`src/rtl/sprite_pkg.sv`:
```
// Shared constants, state encoding and frame-selection helper for the sprite blitter.
package sprite_pkg;

    localparam int SCREEN_W = 160;
    localparam int SCREEN_H = 120;

    // Sprite memory address layout: {frame, row, col}
    localparam int FRAME_W = 4;
    localparam int ROW_W   = 6;
    localparam int COL_W   = 6;
    localparam int ADDR_W  = FRAME_W + ROW_W + COL_W;

    localparam logic [8:0] TRANSPARENT_DEFAULT = 9'b111000111;

    typedef enum logic [2:0] {
        IDLE,
        INFO,
        SCAN,
        DRAIN,
        DONE
    } state_t;

    // A requested frame beyond the sprite's animation range falls back to frame 0.
    // An animation-step count of 0 behaves as a single frame.
    function automatic logic [FRAME_W-1:0] effective_frame(input logic [FRAME_W-1:0] frame,
                                                           input logic [2:0]         steps);
        logic [FRAME_W-1:0] n;
        n = (steps == 3'd0) ? 4'd1 : {1'b0, steps};
        return (frame < n) ? frame : 4'd0;
    endfunction

endpackage

```
`src/rtl/sprite_if.sv`:
```
// Bundle of the blitter's request, sprite-memory and VGA plot signals.
interface sprite_if;
    import sprite_pkg::*;

    // Game-object side
    logic               Start;
    logic [2:0]         SpriteSel;
    logic [FRAME_W-1:0] Frame;
    logic [7:0]         PosX;
    logic [6:0]         PosY;
    logic               Busy;
    logic               Done;

    // Sprite memory side
    logic [2:0]         MemSel;
    logic [ADDR_W-1:0]  Address;
    logic [8:0]         DataIn;
    logic [COL_W-1:0]   Width;
    logic [ROW_W-1:0]   Height;
    logic [2:0]         AnimSteps;

    // VGA adapter side
    logic [7:0]         VgaX;
    logic [6:0]         VgaY;
    logic [8:0]         VgaColour;
    logic               VgaPlot;

    modport master (
        input  Start, SpriteSel, Frame, PosX, PosY,
        input  DataIn, Width, Height, AnimSteps,
        output Busy, Done, MemSel, Address,
        output VgaX, VgaY, VgaColour, VgaPlot
    );

    modport slave (
        output Start, SpriteSel, Frame, PosX, PosY,
        output DataIn, Width, Height, AnimSteps,
        input  Busy, Done, MemSel, Address,
        input  VgaX, VgaY, VgaColour, VgaPlot
    );

endinterface

```
`src/rtl/sprite_scan_counter.sv`:
```
// Row-major col/row walker over a width x height sprite, with a last-pixel flag.
module sprite_scan_counter
    import sprite_pkg::*;
(
    input  logic             Clock,
    input  logic             Reset,
    input  logic [COL_W-1:0] width,
    input  logic [ROW_W-1:0] height,
    input  logic             en,
    input  logic             clr,
    output logic [COL_W-1:0] col,
    output logic [ROW_W-1:0] row,
    output logic             last
);

    logic [COL_W-1:0] col_q, col_d;
    logic [ROW_W-1:0] row_q, row_d;
    logic             col_end;

    assign col_end = (col_q == width - 6'd1);
    assign last    = col_end && (row_q == height - 6'd1);
    assign col     = col_q;
    assign row     = row_q;

    // Next position: clear wins, otherwise advance one pixel when enabled
    always_comb begin
        col_d = col_q;
        row_d = row_q;
        if (clr) begin
            col_d = '0;
            row_d = '0;
        end else if (en) begin
            if (col_end) begin
                col_d = '0;
                row_d = row_q + 6'd1;
            end else begin
                col_d = col_q + 6'd1;
            end
        end
    end

    // Counter registers
    always_ff @(posedge Clock or posedge Reset) begin
        if (Reset) begin
            col_q <= '0;
            row_q <= '0;
        end else begin
            col_q <= col_d;
            row_q <= row_d;
        end
    end

endmodule

```
`src/rtl/sprite_blitter.sv`:
```
// Sprite blitter: reads sprite geometry, walks the chosen frame one pixel per
// cycle, and plots every visible, non-transparent pixel at the sprite position.
module sprite_blitter
    import sprite_pkg::*;
#(
    parameter int         MEM_LATENCY = 1,
    parameter logic [8:0] TRANSPARENT = TRANSPARENT_DEFAULT,
    parameter int         SCREEN_W    = sprite_pkg::SCREEN_W,
    parameter int         SCREEN_H    = sprite_pkg::SCREEN_H
)(
    input  logic     Clock,
    input  logic     Reset,
    sprite_if.master bus
);

    state_t             state_q, state_d;
    logic [2:0]         sel_q, sel_d;
    logic [FRAME_W-1:0] frame_q, frame_d;
    logic [7:0]         posx_q, posx_d;
    logic [6:0]         posy_q, posy_d;
    logic [COL_W-1:0]   width_q, width_d;
    logic [ROW_W-1:0]   height_q, height_d;
    logic [2:0]         drain_q, drain_d;

    logic [COL_W-1:0]   col;
    logic [ROW_W-1:0]   row;
    logic               last_pix;

    sprite_scan_counter u_scan (
        .Clock  (Clock),
        .Reset  (Reset),
        .width  (width_q),
        .height (height_q),
        .en     (state_q == SCAN),
        .clr    (state_q == INFO),
        .col    (col),
        .row    (row),
        .last   (last_pix)
    );

    // FSM next state and request/geometry latching
    always_comb begin
        state_d  = state_q;
        sel_d    = sel_q;
        frame_d  = frame_q;
        posx_d   = posx_q;
        posy_d   = posy_q;
        width_d  = width_q;
        height_d = height_q;
        drain_d  = drain_q;
        case (state_q)
            IDLE: begin
                if (bus.Start) begin
                    sel_d   = bus.SpriteSel;
                    frame_d = bus.Frame;
                    posx_d  = bus.PosX;
                    posy_d  = bus.PosY;
                    state_d = INFO;
                end
            end
            INFO: begin
                width_d  = bus.Width;
                height_d = bus.Height;
                frame_d  = effective_frame(frame_q, bus.AnimSteps);
                if (bus.Width == '0 || bus.Height == '0) state_d = DONE;
                else                                     state_d = SCAN;
            end
            SCAN: begin
                if (last_pix) begin
                    drain_d = 3'd0;
                    state_d = DRAIN;
                end
            end
            DRAIN: begin
                // Stay MEM_LATENCY+1 cycles so the final pixel reaches the VGA register
                if (drain_q == 3'(MEM_LATENCY)) state_d = DONE;
                else                            drain_d = drain_q + 3'd1;
            end
            DONE:    state_d = IDLE;
            default: state_d = IDLE;
        endcase
    end

    // FSM and latched request registers
    always_ff @(posedge Clock or posedge Reset) begin
        if (Reset) begin
            state_q  <= IDLE;
            sel_q    <= '0;
            frame_q  <= '0;
            posx_q   <= '0;
            posy_q   <= '0;
            width_q  <= '0;
            height_q <= '0;
            drain_q  <= '0;
        end else begin
            state_q  <= state_d;
            sel_q    <= sel_d;
            frame_q  <= frame_d;
            posx_q   <= posx_d;
            posy_q   <= posy_d;
            width_q  <= width_d;
            height_q <= height_d;
            drain_q  <= drain_d;
        end
    end

    assign bus.MemSel  = (state_q == IDLE) ? 3'd0 : sel_q;
    assign bus.Address = (state_q == SCAN) ? {frame_q, row, col} : '0;
    assign bus.Busy    = (state_q != IDLE);
    assign bus.Done    = (state_q == DONE);

    // Delay line matching the memory read latency; sums are one bit wider so
    // wrap-around past the screen edge is seen as off-screen, not wrapped.
    logic       pipe_valid_q [MEM_LATENCY];
    logic [8:0] pipe_x_q     [MEM_LATENCY];
    logic [7:0] pipe_y_q     [MEM_LATENCY];
    logic       pipe_valid_d [MEM_LATENCY];
    logic [8:0] pipe_x_d     [MEM_LATENCY];
    logic [7:0] pipe_y_d     [MEM_LATENCY];

    // Shift the delay line; stage 0 takes the pixel being addressed this cycle
    always_comb begin
        pipe_valid_d[0] = (state_q == SCAN);
        pipe_x_d[0]     = {1'b0, posx_q} + {3'b000, col};
        pipe_y_d[0]     = {1'b0, posy_q} + {2'b00, row};
        for (int i = 1; i < MEM_LATENCY; i++) begin
            pipe_valid_d[i] = pipe_valid_q[i-1];
            pipe_x_d[i]     = pipe_x_q[i-1];
            pipe_y_d[i]     = pipe_y_q[i-1];
        end
    end

    // Delay line registers
    always_ff @(posedge Clock or posedge Reset) begin
        if (Reset) begin
            for (int i = 0; i < MEM_LATENCY; i++) begin
                pipe_valid_q[i] <= 1'b0;
                pipe_x_q[i]     <= '0;
                pipe_y_q[i]     <= '0;
            end
        end else begin
            for (int i = 0; i < MEM_LATENCY; i++) begin
                pipe_valid_q[i] <= pipe_valid_d[i];
                pipe_x_q[i]     <= pipe_x_d[i];
                pipe_y_q[i]     <= pipe_y_d[i];
            end
        end
    end

    logic [7:0] vga_x_q, vga_x_d;
    logic [6:0] vga_y_q, vga_y_d;
    logic [8:0] vga_colour_q, vga_colour_d;
    logic       vga_plot_q, vga_plot_d;

    // Clip and transparency test on the entry leaving the delay line
    always_comb begin
        vga_x_d      = vga_x_q;
        vga_y_d      = vga_y_q;
        vga_colour_d = vga_colour_q;
        vga_plot_d   = 1'b0;
        if (pipe_valid_q[MEM_LATENCY-1] &&
            bus.DataIn != TRANSPARENT &&
            pipe_x_q[MEM_LATENCY-1] < 9'(SCREEN_W) &&
            pipe_y_q[MEM_LATENCY-1] < 8'(SCREEN_H)) begin
            vga_plot_d   = 1'b1;
            vga_x_d      = pipe_x_q[MEM_LATENCY-1][7:0];
            vga_y_d      = pipe_y_q[MEM_LATENCY-1][6:0];
            vga_colour_d = bus.DataIn;
        end
    end

    // VGA output registers
    always_ff @(posedge Clock or posedge Reset) begin
        if (Reset) begin
            vga_x_q      <= '0;
            vga_y_q      <= '0;
            vga_colour_q <= '0;
            vga_plot_q   <= 1'b0;
        end else begin
            vga_x_q      <= vga_x_d;
            vga_y_q      <= vga_y_d;
            vga_colour_q <= vga_colour_d;
            vga_plot_q   <= vga_plot_d;
        end
    end

    assign bus.VgaX      = vga_x_q;
    assign bus.VgaY      = vga_y_q;
    assign bus.VgaColour = vga_colour_q;
    assign bus.VgaPlot   = vga_plot_q;

endmodule

```
`src/flat_wrapper.sv`:
```
// flat-port wrapper written by rule: the top's interface ports become plain ports
module sprite_blitter_flat import sprite_pkg::*;
#(
    parameter int         MEM_LATENCY = 1,
    parameter logic [8:0] TRANSPARENT = TRANSPARENT_DEFAULT,
    parameter int         SCREEN_W    = sprite_pkg::SCREEN_W,
    parameter int         SCREEN_H    = sprite_pkg::SCREEN_H
)
  (Clock, Reset, bus_Start, bus_SpriteSel, bus_Frame, bus_PosX, bus_PosY, bus_DataIn, bus_Width, bus_Height, bus_AnimSteps, bus_Busy, bus_Done, bus_MemSel, bus_Address, bus_VgaX, bus_VgaY, bus_VgaColour, bus_VgaPlot);
  sprite_if bus_i ();
  input  logic Clock;
  input  logic Reset;
  input wire logic [$bits(bus_i.Start)-1:0] bus_Start;
  input wire logic [$bits(bus_i.SpriteSel)-1:0] bus_SpriteSel;
  input wire logic [$bits(bus_i.Frame)-1:0] bus_Frame;
  input wire logic [$bits(bus_i.PosX)-1:0] bus_PosX;
  input wire logic [$bits(bus_i.PosY)-1:0] bus_PosY;
  input wire logic [$bits(bus_i.DataIn)-1:0] bus_DataIn;
  input wire logic [$bits(bus_i.Width)-1:0] bus_Width;
  input wire logic [$bits(bus_i.Height)-1:0] bus_Height;
  input wire logic [$bits(bus_i.AnimSteps)-1:0] bus_AnimSteps;
  output wire logic [$bits(bus_i.Busy)-1:0] bus_Busy;
  output wire logic [$bits(bus_i.Done)-1:0] bus_Done;
  output wire logic [$bits(bus_i.MemSel)-1:0] bus_MemSel;
  output wire logic [$bits(bus_i.Address)-1:0] bus_Address;
  output wire logic [$bits(bus_i.VgaX)-1:0] bus_VgaX;
  output wire logic [$bits(bus_i.VgaY)-1:0] bus_VgaY;
  output wire logic [$bits(bus_i.VgaColour)-1:0] bus_VgaColour;
  output wire logic [$bits(bus_i.VgaPlot)-1:0] bus_VgaPlot;
  assign bus_i.Start = bus_Start;
  assign bus_i.SpriteSel = bus_SpriteSel;
  assign bus_i.Frame = bus_Frame;
  assign bus_i.PosX = bus_PosX;
  assign bus_i.PosY = bus_PosY;
  assign bus_i.DataIn = bus_DataIn;
  assign bus_i.Width = bus_Width;
  assign bus_i.Height = bus_Height;
  assign bus_i.AnimSteps = bus_AnimSteps;
  assign bus_Busy = bus_i.Busy;
  assign bus_Done = bus_i.Done;
  assign bus_MemSel = bus_i.MemSel;
  assign bus_Address = bus_i.Address;
  assign bus_VgaX = bus_i.VgaX;
  assign bus_VgaY = bus_i.VgaY;
  assign bus_VgaColour = bus_i.VgaColour;
  assign bus_VgaPlot = bus_i.VgaPlot;
  sprite_blitter #(.MEM_LATENCY(MEM_LATENCY), .TRANSPARENT(TRANSPARENT), .SCREEN_W(SCREEN_W), .SCREEN_H(SCREEN_H)) u_core (.Clock(Clock), .Reset(Reset), .bus(bus_i));
endmodule
```
`config.mk`:
```
export PLATFORM = asap7
export DESIGN_NAME = sprite_blitter_flat
export DESIGN_NICKNAME = d
export VERILOG_FILES = /design/src/rtl/sprite_pkg.sv /design/src/rtl/sprite_if.sv /design/src/rtl/sprite_scan_counter.sv /design/src/rtl/sprite_blitter.sv /design/src/flat_wrapper.sv
export SDC_FILE = /design/constraint.sdc
export NUM_CORES = 1
export LEC_CHECK = 0
export ABC_AREA = 1
export BUFFER_PORTS_ARGS = -buffer_cell BUFx2_ASAP7_75t_R
export CORE_AREA = 0.8 0.8 12.8 13
export CORNER = WC
export CTS_CLUSTER_DIAMETER = 5
export DETAILED_ROUTE_END_ITERATION = 10
export DIE_AREA = 0 0 13.6 13.8
export HOLD_SLACK_MARGIN = 15.0
export PLACE_DENSITY = 0.81
export SLEW_MARGIN = 5
export SYNTH_ARGS = -nofsm -noshare
export SYNTH_HDL_FRONTEND = slang
export SYNTH_SLANG_ARGS = --single-unit
```
`constraint.sdc`:
```
# times in ps, capacitances in fF
create_clock -name Clock -period 540 [get_ports Clock]
set_input_delay 0 -clock Clock [delete_from_list [all_inputs] [get_ports Clock]]
set_output_delay 0 -clock Clock [all_outputs]
set_load 2 [all_outputs]
```
==> results of run 1 <==
per-stage QoR:
stage	setup WS, ps	instances
6_report	42.5	1054
5_1_grt	26.1	1054
3_3_place_gp	65.9	856
3_5_place_dp	57.7	856
2_1_floorplan	86.7	685
4_1_cts	41.6	1047
registers in the layout (all words and copies together) (netlist names):
signal,count
u_core.pipe_valid_q,1
u_core.pipe_y_q,8
u_core.bus.VgaY,7
u_core.pipe_x_q,9
u_core.sel_q,3
u_core.drain_q,3
u_core.u_scan.row,6
u_core.posx_q,8
u_core.state_q,3
u_core.width_q,6
u_core.bus.VgaColour,9
u_core.u_scan.col,6
u_core.bus.VgaPlot,1
u_core.posy_q,7
u_core.height_q,6
u_core.frame_q,4
u_core.bus.VgaX,8
cells by family (layout without fill, tap and decap cells):
kind of cell,Yosys count,in the layout
DFF,95,95
other,1,95
adders and majority gates,6,6
and+or+nand+nor,229,229
buffers and inverters,123,402
xor gates and xnor gates,27,27
AOI/OAI and AO/OA,110,110
cell type report:
cell class	instances	area, µm²
Timing Repair Buffer	287	21.1
Fill cell	618	35.7
Sequential cell	95	36.0
Multi-Input combinational cell	372	39.5
Tie cell	95	4.16
Clock buffer	10	1.09
Tap cell	90	2.62
Clock inverter	6	1.05
Inverter	99	4.43
metal layers:
| layer | part of all wire | routed length, µm | vias up |
|---|---|---|---|
| M6 | 0 | 0 | 0 |
| M3 | 0.56 | 960 | 357 |
| M1 | - | - | 2457 |
| M4 | 0.087 | 148 | 87 |
| M7 | 0 | 0 | - |
| M5 | 0.040 | 69 | 0 |
| M2 | 0.31 | 528 | 3366 |
power by group through the flow:
stage	logic, µW	registers (µW)	clock network (µW)
5_1_grt	640	344	102
3_3_place_gp	528	340	0
2_1_floorplan	482	324	0
4_1_cts	603	337	96.3
6_report	610	339	96.2
3_5_place_dp	538	342	0
path summary, 6_finish.rpt:
| check | to | slack, ps | cells past startpoint | from |
|---|---|---|---|---|
| setup / recovery | u_core.state_q[2] | 42 | 9 | u_core.width_q[1] |
| hold / removal | u_core.frame_q[2] | 20 | 7 | bus_Frame[2] |
| setup reg to reg | u_core.state_q[2] | 42 | 9 | u_core.width_q[1] |
| hold reg to reg | u_core.drain_q[2] | 83 | 1 | u_core.drain_q[2] |
| max in group asynchronous | u_core.posy_q[0] | 370 | 8 | Reset |
| min in group asynchronous | u_core.posy_q[3] | 37 | 7 | Reset |
worst reg2reg max path, delay by kind of cell, from the launching register on:
| family | cells | stage delay [ps] |
|---|---|---|
| and+or+nand+nor | 6 | 231 |
| DFF | 1 | 151 |
| AOI/OAI and AO/OA | 2 | 62 |
| buffers and inverters | 1 | 27 |
what timing repair did:
item,CTS,global route
hold endpoints to repair,115,7
hold buffers,175,7
endpoints found under the setup margin,0,0
cells in the final DEF, fill, tap and decap left out, types with 3 or more instances in the layout:
| cell | n |
|---|---|
| OAI22x1_ASAP7_75t_R | 6 |
| AO21x1_ASAP7_75t_R | 26 |
| OAI21x1_ASAP7_75t_R | 29 |
| OA21x2_ASAP7_75t_R | 26 |
| NOR2x2_ASAP7_75t_R | 4 |
| AO22x1_ASAP7_75t_R | 3 |
| BUFx2_ASAP7_75t_R | 283 |
| XOR2x2_ASAP7_75t_R | 21 |
| DFFASRHQNx1_ASAP7_75t_R | 95 |
| AND3x1_ASAP7_75t_R | 21 |
| FAx1_ASAP7_75t_R | 6 |
| INVx2_ASAP7_75t_R | 4 |
| OR3x1_ASAP7_75t_R | 7 |
| INVx1_ASAP7_75t_R | 94 |
| NAND3x1_ASAP7_75t_R | 13 |
| TIEHIx1_ASAP7_75t_R | 95 |
| NOR2x1_ASAP7_75t_R | 88 |
| BUFx4_ASAP7_75t_R | 9 |
| XNOR2x2_ASAP7_75t_R | 4 |
| OR4x1_ASAP7_75t_R | 3 |
| NAND2x2_ASAP7_75t_R | 5 |
| AND2x2_ASAP7_75t_R | 28 |
| AOI21x1_ASAP7_75t_R | 14 |
| NAND2x1_ASAP7_75t_R | 54 |
==> parameters.txt, run 1 <==
Parameter                              Value

Outcome
  Run status ... finished, final reports clean

Logic synthesis
  Yosys top cell by area ... DFFASRHQNx1_ASAP7_75t_R
  Main combinational cell family by area after synthesis ... simple AND/OR/NAND/NOR gates
  Number of distinct standard cells referenced by the synthesized netlist ... 35
  Sequential cell area fraction in the yosys report ... 0.439
  Commonest cells post-synth ... DFFASRHQNx1_ASAP7_75t_R (95), INVx1_ASAP7_75t_R (95), NOR2x1_ASAP7_75t_R (88), NAND2x1_ASAP7_75t_R (54), OAI21x1_ASAP7_75t_R (29)
  Share of synthesized flip-flops with an asynchronous set or reset ... 1.00
  Post-synthesis share of cell area spent on full adders, half adders and majority gates ... 0.0149
  Yosys top cell area share ... 0.439
  Most used flip-flop cell after synthesis ... DFFASRHQNx1_ASAP7_75t_R
  Simple-Gate Fraction of Synth Area ... 0.267
  Count of mapped cells out of synthesis ... 591
  Area of the mapped netlist ... 82.0 µm²
  Synth top area cells ... DFFASRHQNx1_ASAP7_75t_R (44%), NOR2x1_ASAP7_75t_R (9.4%), NAND2x1_ASAP7_75t_R (5.8%), INVx1_ASAP7_75t_R (5.1%), OAI21x1_ASAP7_75t_R (4.1%)
  Mean area per synthesized cell ... 0.139 µm²
  Post-synthesis share of cell area spent on xor and xnor gates ... 0.0532
  Complex-gate fraction of the synthesized area ... 0.146
  Post-synthesis sequential element count ... 95
  Synth warn ... 1

STA
  Setup repair after global routing missed its margin ... false
  Smallest hold slack ... 20.5 ps
  Endpoints failing setup ... 0
  Final setup TNS ... 0 ps
  Max transition margin ... 0.343
  Final critical-path required period ... 498 ps
  Final setup skew ... 7.66 ps
  Period utilisation layout ... 0.921
  Slew at the pin closest to its max-slew limit ... 210 ps
  Final number of hold-violating endpoints ... 0
  Number of pins with negative max-slew slack in the final report ... 0
  Achievable frequency ... 2010 MHz

Setup path
  Worst path cell trace ... NAND2x2 -> NOR2x2 -> AOI21x1 -> NOR2x1 -> NOR2x2 -> AOI21x1 -> NOR2x1 -> AND3x1 -> BUFx2
  Largest fanout on the critical path ... 7
  Critical Path Start Type ... flip-flop
  Required arrival time at the worst endpoint ... 612 ps
  Worst Setup End Kind ... flip-flop
  Top Family by Delay on Critical Path ... simple AND/OR/NAND/NOR gates
  Worst endpoint data arrival time ... 569 ps
  Critical-path top delay cell ... DFFASRHQNx1_ASAP7_75t_R
  Biggest cell delay along the critical path ... 151 ps
  Critical path class ... flip-flop to flip-flop
  Bufs and invs on worst path ... 1

Global routing
  Overall track demand over capacity in global routing ... 0.115
  Wire length of the first global-routing pass ... 2780 µm
  Global routing usage on M3 ... 0.261
  M4 routing resource usage after global routing ... 0.0247
  Gr ovfl total ... 0
  Via count of the first global-routing pass ... 6,255
  GRT busiest layer ... M3
  M2 track utilization from global routing ... 0.236
  Maximum number of pins on one net before global-route repair ... 60

Pwr
  Total power of the final layout ... 1040 µW
  Seq pwr share ... 0.324
  Relative contribution of combinational cells to total power ... 0.584
  Pint ... 600 µW
  Power Dens Cells ... 9500 nW/µm²
  Leakage power figure ... 1.06 µW
  Net switching component of the power ... 444 µW
  Switching share of power ... 0.425
  Part of the total power dissipated in the clock network ... 0.092
  Maximum vdd drop ... 2.77 mV

Finish
  Cell area after layout ... 110 µm²
  Number of nets in the final layout ... 1,014
  Core Util, Final ... 0.755
  Fraction of layout instances using a drive strength above 1 ... 0.418
  ANT cells ... 0
  Synthesis-to-layout area growth ... 34.2%

Placement
  Placed wire-length estimate ... 1100 µm
  Buffers added on ports ... 94
  Placer's final routability congestion estimate ... 0.567
  Cell area after placement ... 94.5 µm²

Detailed routing
  Final antenna-violating net count ... 0
  Final wirelength ... 1710 µm
  Detailed-route DRC error count ... 0
  Number of violations reported at the end of detailed-routing iteration 0 ... 74
  Post-DR wirelength/cell ... 1.62 µm
  Number of optimization iterations in the first detailed-route pass ... 4
  Via density per instance ... 5.95
  Via count ... 6,267

CTS
  Number of sinks handled by clock tree synthesis ... 95
  Buffer cell driving the clock tree root ... BUFx4_ASAP7_75t_R
  Depth of the CTS H-tree ... 3
  Number of buffers added by the clock tree synthesis step ... 9
  Clock transition time at the flip-flop clock pins of the worst setup and hold paths ... 47 ps
  Insertion delay to the later sink of the worst-skew pair ... 100 ps
  Deepest clock path buffer count ... 2
  Clock tree from TritonCTS ... built
  Post-CTS setup-driven buffer insertion count ... 0

Floorplanning
  Die height ... 13.8 µm
  I/O pin count ... 95
  Core region area ... 146 µm²
  Std cell rows ... 45
  Starting density of the core ... 0.563
  Width of the chip ... 13.6 µm
  Die ar. ... 188 µm²

Min path
  Class of the worst hold path ... input pin to flip-flop

Flow run
  Max Cap Violations ... 0
Note: power is estimated with default switching activity, not from simulation.
==> inputs of run 2 (changes only) <==
--- a/config.mk
+++ b/config.mk
@@ -5,15 +5,14 @@
 export SDC_FILE = /design/constraint.sdc
 export NUM_CORES = 1
 export LEC_CHECK = 0
-export ABC_AREA = 1
 export BUFFER_PORTS_ARGS = -buffer_cell BUFx2_ASAP7_75t_R
-export CORE_AREA = 0.8 0.8 12.8 13
+export CORE_AREA = 0.8 0.8 12.3 12.5
 export CORNER = WC
 export CTS_CLUSTER_DIAMETER = 5
 export DETAILED_ROUTE_END_ITERATION = 10
-export DIE_AREA = 0 0 13.6 13.8
+export DIE_AREA = 0 0 13.1 13.3
 export HOLD_SLACK_MARGIN = 15.0
-export PLACE_DENSITY = 0.81
+export PLACE_DENSITY = 0.8
 export SLEW_MARGIN = 5
 export SYNTH_ARGS = -nofsm -noshare
 export SYNTH_HDL_FRONTEND = slang
==> run 2 against run 1 <==
  * Fmax is 4.5% lower
  * Combinational power is 27% lower
  * First-iteration DRC count is 41% higher
  * Critical path depth is 2 lower
  * Sequential share of layout area is 3.5 points higher
  * Largest cell class is now flip-flops and latches
  * Largest power group unchanged
==> parameters.txt, run 2 <==
Parameter                              Value

Flow run
  Max Cap Violations ... 0 (unchanged)

Outcome
  Run status ... finished, final reports clean

Finish
  ANT cells ... 0 (unchanged)
  Synthesis-to-layout area growth ... 36.1%
  Fraction of layout instances using a drive strength above 1 ... 0.505 (+0.0873)
  Commonest cells after routing, fill and taps aside ... BUFx2_ASAP7_75t_R (275), DFFASRHQNx1_ASAP7_75t_R (95), TIEHIx1_ASAP7_75t_R (95)
  Number of nets in the final layout ... 899 (-11%)
  Leading cell type in the layout, fill and taps excluded ... BUFx2_ASAP7_75t_R
  Cell area after layout ... 99.3 µm² (-9.7%)

CTS
  Number of sinks handled by clock tree synthesis ... 95 (unchanged)
  Clock tree from TritonCTS ... built
  Count of instances resized after the clock tree is built ... 0
  Number of buffers added by the clock tree synthesis step ... 9 (unchanged)
  Depth of the CTS H-tree ... 3 (unchanged)
  Deepest clock path buffer count ... 2 (unchanged)
  Buffer cell driving the clock tree root ... BUFx4_ASAP7_75t_R
  Insertion delay to the later sink of the worst-skew pair ... 95 ps (-4 ps)
  Clock transition time at the flip-flop clock pins of the worst setup and hold paths ... 42 ps (-5 ps)

Min path
  Class of the worst hold path ... input pin to flip-flop

STA
  Period utilisation layout ... 0.965 (+0.0435)
  Endpoints failing setup ... 0 (unchanged)
  Number of pins with negative max-slew slack in the final report ... 0 (unchanged)
  Achievable frequency ... 1920 MHz (-4.5%)
  Final number of hold-violating endpoints ... 0 (unchanged)
  Final setup TNS ... 0 ps (unchanged)
  Final critical-path required period ... 521 ps (+23.5 ps)
  Slew at the pin closest to its max-slew limit ... 241 ps (+30.2 ps)
  Final setup skew ... 7.19 ps (-0.470 ps)
  Setup repair after global routing missed its margin ... false
  Max transition margin ... 0.248 (-0.0945)

Pwr
  Power Dens Cells ... 8650 nW/µm² (-8.9%)
  Maximum vdd drop ... 3.54 mV (+28%)
  Total power of the final layout ... 859 µW (-18%)
  Leakage power figure ... 0.988 µW (-7.1%)

Logic synthesis
  Post-synthesis sequential element count ... 95 (unchanged)
  Synth top area cells ... DFFASRHQNx1_ASAP7_75t_R (49%), OA21x2_ASAP7_75t_R (8.4%), NAND2x1_ASAP7_75t_R (6.1%), INVx1_ASAP7_75t_R (4.0%), XNOR2x2_ASAP7_75t_R (3.1%)
  Area of the mapped netlist ... 72.9 µm² (-11%)
  Top-count cell post-synth ... DFFASRHQNx1_ASAP7_75t_R
  Number of distinct standard cells referenced by the synthesized netlist ... 34 (-2.9%)
  Share of synthesized flip-flops with an asynchronous set or reset ... 1.00 (unchanged)
  Sequential cell area fraction in the yosys report ... 0.494 (+0.0544)
  Most used flip-flop cell after synthesis ... DFFASRHQNx1_ASAP7_75t_R
  Count of mapped cells out of synthesis ... 493 (-17%)
  Yosys top cell area share ... 0.494 (+0.0544)
  Synth warn ... 1 (unchanged)
  Yosys top cell by area ... DFFASRHQNx1_ASAP7_75t_R
  Mean area per synthesized cell ... 0.148 µm² (+6.7%)
  Commonest cells post-synth ... DFFASRHQNx1_ASAP7_75t_R (95), INVx1_ASAP7_75t_R (66), OA21x2_ASAP7_75t_R (60), NAND2x1_ASAP7_75t_R (51), BUFx2_ASAP7_75t_R (30)

Global routing
  Via count of the first global-routing pass ... 5,611 (-10%)
  Wire length of the first global-routing pass ... 2480 µm (-11%)
  Gr ovfl total ... 0 (unchanged)
  Maximum number of pins on one net before global-route repair ... 66 (+10%)
  Overall track demand over capacity in global routing ... 0.111 (-0.00461)

Floorplanning
  Width of the chip ... 13.1 µm (-3.7%)
  Std cell rows ... 43 (-4.4%)
  I/O pin count ... 95 (unchanged)
  Die height ... 13.3 µm (-3.6%)
  Starting density of the core ... 0.549 (-0.0140)
  Die ar. ... 174 µm² (-7.2%)
  Core region area ... 133 µm² (-8.7%)

Detailed routing
  Via count ... 5,712 (-8.9%)
  Detailed-route DRC error count ... 0 (unchanged)
  Via density per instance ... 6.11 (+2.7%)
  Post-DR wirelength/cell ... 1.65 µm (+2.0%)
  Final antenna-violating net count ... 0 (unchanged)
  Number of optimization iterations in the first detailed-route pass ... 4 (unchanged)
  Number of violations reported at the end of detailed-routing iteration 0 ... 104 (+41%)
  Final wirelength ... 1540 µm (-9.5%)

Placement
  Buffers added on ports ... 94 (unchanged)
  Cell area after placement ... 85.4 µm² (-9.6%)
  Placed wire-length estimate ... 986 µm (-10%)
  Placer's final routability congestion estimate ... 0.551 (-2.8%)

Setup path
  Required arrival time at the worst endpoint ... 607 ps (-4 ps)
  Worst Setup End Kind ... flip-flop
  Critical Path Start Type ... flip-flop
  Worst endpoint data arrival time ... 588 ps (+19 ps)
  Critical path class ... flip-flop to flip-flop
  Largest fanout on the critical path ... 6 (-1)
[run 2: cell count changes after synthesis, sizes merged, moves of 12 or more]
cell | previous run | this run
OR2 | 1 | 15
INV | 99 | 66
OAI21 | 29 | 6
AOI21 | 14 | 2
OA21 | 26 | 60
NOR2 | 92 | 18
[run 2: cell type report]
| cell class | count | area [µm²] |
|---|---|---|
| sequential | 95 | 36.0 |
| fill | 619 | 33.6 |
| multi-input combinational | 298 | 31.5 |
| timing repair buffer | 279 | 20.5 |
| tie | 95 | 4.16 |
| inverter | 66 | 2.95 |
| tap | 86 | 2.51 |
| clock buffer | 12 | 1.40 |
| clock inverter | 4 | 0.321 |
[run 2: metal layers]
metal	track usage	vias to the layer above	routed length (µm)	share of wire
M1	-	2180	-	-
M2	0.228	3056	502	0.33
M3	0.246	387	833	0.54
M4	0.0242	85	147	0.095
M5	0.0434	2	60	0.039
M6	0	2	0	0
M7	0	-	1	0.00065
[run 2: timing repair]
| item | 4_1_cts | 5_1_grt |
|---|---|---|
| hold endpoints to repair | 116 | 13 |
| setup buffers | 0 | 0 |
| hold buffers | 154 | 13 |
[run 2: report_power, final]
group	leakage [µW]	switching, µW	internal, µW
clock	0.0292	53.5	39.9
combinational	0.720	200	244
sequential	0.238	56.7	264
[run 2: path summary, 6_finish.rpt]
check                                   start              endpoint  slack (ps)  cells after the start
max in group asynchronous               Reset    u_core.bus.VgaY[4]         344                      6
setup reg to reg            u_core.width_q[3]  u_core.u_scan.row[1]          19                      7
min in group asynchronous               Reset    u_core.pipe_x_q[2]          29                      5
hold reg to reg            u_core.pipe_y_q[1]    u_core.bus.VgaY[1]          93                      2
hold / removal                      bus_Start      u_core.posy_q[3]          26                      5
setup / recovery            u_core.width_q[3]  u_core.u_scan.row[1]          19                      7
[run 2: kinds of logic (layout without fill, tap and decap cells)]
logic type,after synthesis,in the layout,share of synthesized area
buf+inv,99,361,0.0740
simple gates,157,157,0.196
compound gates,102,102,0.149
other cells,1,95,0.000600
flops,95,95,0.494
fa+ha+maj,13,13,0.0294
xor+xnor,26,26,0.0576
[run 2: metrics by stage]
stage                util  worst slack [ps]  hold slack [ps]  cells
global route        0.747              3.09             23.6    935
CTS                 0.740              18.3             10.7    922
finish              0.747              19.0             25.8    935
detailed placement  0.642              26.7             39.8    752
global placement    0.642              34.8             39.9    752
floorplan               -              17.9             14.8    587
[run 2: critical path, cell delays in order, from the launching register on]
cell,delay [ps]
DFFASRHQNx1_ASAP7_75t_R,124
AND4x1_ASAP7_75t_R,74
XNOR2x2_ASAP7_75t_R,61
OR3x1_ASAP7_75t_R,52
AOI211x1_ASAP7_75t_R,61
BUFx3_ASAP7_75t_R,57
AND3x1_ASAP7_75t_R,38
OR2x2_ASAP7_75t_R,27
==> inputs of run 3 (changes only) <==
--- a/config.mk
+++ b/config.mk
@@ -12,6 +12,7 @@
 export DETAILED_ROUTE_END_ITERATION = 10
 export DIE_AREA = 0 0 13.1 13.3
 export HOLD_SLACK_MARGIN = 15.0
+export MAX_ROUTING_LAYER = M5
 export PLACE_DENSITY = 0.8
 export SLEW_MARGIN = 5
 export SYNTH_ARGS = -nofsm -noshare
==> run 3 against run 2 <==
  * Clock-buffer cell count unchanged
  * Utilization increased by 0.42 points
  * Via count is essentially flat
  * Final cell count is 0.43% higher
==> parameters.txt, run 3 (same netlist as run 2, synthesis figures left out) <==
Parameter                              Value

Floorplanning
  Die height ... 13.3 µm (unchanged)
  Std cell rows ... 43 (unchanged)
  Core region area ... 133 µm² (unchanged)
  Starting density of the core ... 0.549 (unchanged)
  Width of the chip ... 13.1 µm (unchanged)
  I/O pin count ... 95 (unchanged)
  Die ar. ... 174 µm² (unchanged)

Flow run
  Max Cap Violations ... 0 (unchanged)

Detailed routing
  Final wirelength ... 1530 µm (-1.0%)
  Number of violations reported at the end of detailed-routing iteration 0 ... 126 (+21%)
  M3 wirelength from detailed routing ... 843 µm (+1.2%)
  M2 layer wirelength in the final routing ... 488 µm (-2.8%)
  Final antenna-violating net count ... 0 (unchanged)
  Routed wl M4 ... 146 µm (-0.68%)
  Number of optimization iterations in the first detailed-route pass ... 3 (-1)
  Post-DR wirelength/cell ... 1.63 µm (-1.5%)
  Via density per instance ... 6.08 (-0.44%)
  Via count ... 5,711 (-0.018%)
  Detailed-route DRC error count ... 0 (unchanged)

Global routing
  Overall track demand over capacity in global routing ... 0.143 (+0.0323)
  Wire length of the first global-routing pass ... 2480 µm (about the same)
  Gr ovfl total ... 0 (unchanged)
  Via count of the first global-routing pass ... 5,567 (-0.78%)
  Maximum number of pins on one net before global-route repair ... 69 (+4.5%)

CTS
  Deepest clock path buffer count ... 2 (unchanged)
  Buffer cell driving the clock tree root ... BUFx4_ASAP7_75t_R
  Count of instances resized after the clock tree is built ... 0 (unchanged)
  Clock tree from TritonCTS ... built
  Number of buffers added by the clock tree synthesis step ... 9 (unchanged)
  Depth of the CTS H-tree ... 3 (unchanged)
  Clock transition time at the flip-flop clock pins of the worst setup and hold paths ... 44 ps (+2 ps)
  Number of sinks handled by clock tree synthesis ... 95 (unchanged)
  Insertion delay to the later sink of the worst-skew pair ... 95 ps (about the same)

Pwr
  Leakage power figure ... 1.00 µW (+1.3%)
  Power Dens Cells ... 8740 nW/µm² (+1.1%)
  Maximum vdd drop ... 3.16 mV (-11%)

STA
  Slew at the pin closest to its max-slew limit ... 254 ps (+13.2 ps)
  Achievable frequency ... 1930 MHz (+0.48%)
  Max transition margin ... 0.207 (-0.0413)
  Final number of hold-violating endpoints ... 0 (unchanged)
  Number of pins with negative max-slew slack in the final report ... 0 (unchanged)
  Setup repair after global routing missed its margin ... false
  Endpoints failing setup ... 0 (unchanged)
  Final setup TNS ... 0 ps (unchanged)
  Setup ws final ... 21.5 ps (+2.49 ps)
  Period utilisation layout ... 0.960 (-0.00462)
  Final setup skew ... 7.43 ps (+0.241 ps)
  Final critical-path required period ... 519 ps (-2.49 ps)

Finish
  Fraction of layout instances using a drive strength above 1 ... 0.508 (+0.00232)
  Cell Count, Final, Fillers Out ... 939 (+0.43%)
  Storage element area ... 36.0 µm² (unchanged)
  Leading cell type in the layout, fill and taps excluded ... BUFx2_ASAP7_75t_R
  Synthesis-to-layout area growth ... 36.9%
  Commonest cells after routing, fill and taps aside ... BUFx2_ASAP7_75t_R (277), DFFASRHQNx1_ASAP7_75t_R (95), TIEHIx1_ASAP7_75t_R (95)
  ANT cells ... 0 (unchanged)
  Number of nets in the final layout ... 903 (+0.44%)
  Area occupied by multi-input gates ... 31.5 µm² (unchanged)
  Count of filler cells inserted in the layout ... 569 (-8.1%)

Outcome
  Run status ... finished, final reports clean

Setup path
  Critical Path Start Type ... flip-flop
  Critical Path Most Common Cell ... BUFx2_ASAP7_75t_R
  Worst Setup End Kind ... output pin
  Worst endpoint data arrival time ... 519 ps (-70 ps)
  Register-to-register path setup slack ... 23 ps (+4 ps)
  Largest fanout on the critical path ... 10 (+4)
  Critical path class ... flip-flop to output pin
  Biggest cell delay along the critical path ... 146 ps (+22 ps)
  Critical-path top delay cell ... DFFASRHQNx1_ASAP7_75t_R
  Worst path cell trace ... OR2x2 -> INVx1 -> BUFx2 -> AND2x2 -> BUFx2
  Required arrival time at the worst endpoint ... 540 ps (-67 ps)

Placement
  Placed wire-length estimate ... 981 µm (-0.58%)
  Placed instance count ... 753 (+0.13%)
  Buffers added on ports ... 94 (unchanged)
  Placer's final routability congestion estimate ... 0.602 (+9.4%)
  Placement Setup Slack ... 24.8 ps (-1.93 ps)

Min path
  Class of the worst hold path ... input pin to flip-flop
## run 3: area by class of cell
type / instances / share of cell area
clock buffers: 12 / 0.0153
multi-input cells: 298 / 0.315
tie cells: 95 / 0.0416
inverters: 66 / 0.0295
well taps: 86 / 0.0251
repair buffers: 283 / 0.208
flip-flops and latches: 95 / 0.361
clock inverters: 4 / 0.00409
## run 3: final timing paths
check / startpoint / endpoint / cells after the start
setup / recovery: u_core.state_q[1] / bus_Address[9] / 5
min in group asynchronous: Reset / u_core.sel_q[0] / 5
setup reg to reg: u_core.width_q[1] / u_core.u_scan.row[1] / 7
max in group asynchronous: Reset / u_core.bus.VgaY[1] / 6
hold / removal: bus_Width[0] / u_core.state_q[2] / 5
hold reg to reg: u_core.pipe_x_q[4] / u_core.bus.VgaX[4] / 2
## run 3: report_power, final
group	internal, µW	switching (µW)	total, µW
logic	248	204	453
registers	263	55.0	319
clock network	45.6	55.9	102
total	557	315	873
## run 3: stage by stage
stage	utilization	hold slack, ps	area (µm²)	power (µW)
3_5_place_dp	0.643	40.7	85.5	716
3_3_place_gp	0.643	39.9	85.5	706
6_report	0.751	22.5	99.8	873
4_1_cts	0.743	11.4	98.7	862
2_1_floorplan	-	14.8	77.0	653
5_1_grt	0.751	18.3	99.8	903
## run 3: repair_timing
item,in CTS,in global routing
setup endpoints to repair,0,8
hold buffers,155,11
endpoints found under the hold margin,115,11
setup buffers,0,4
## run 3: worst max-delay path: cells and delay by family, from the launching register on
family                 cells  cell delay [ps]
AND/OR/NAND/NOR            2              112
flip-flops                 1              146
buffers and inverters      3              162
## run 3: routing by layer
metal / part of all wire / track usage / up-vias
M1: - / - / 2187
M2: 0.32 / 0.231 / 3081
M3: 0.55 / 0.248 / 376
M4: 0.096 / 0.0232 / 67
M5: 0.032 / 0.0303 / 0
M6: 0 / - / 0
M7: 0 / - / -
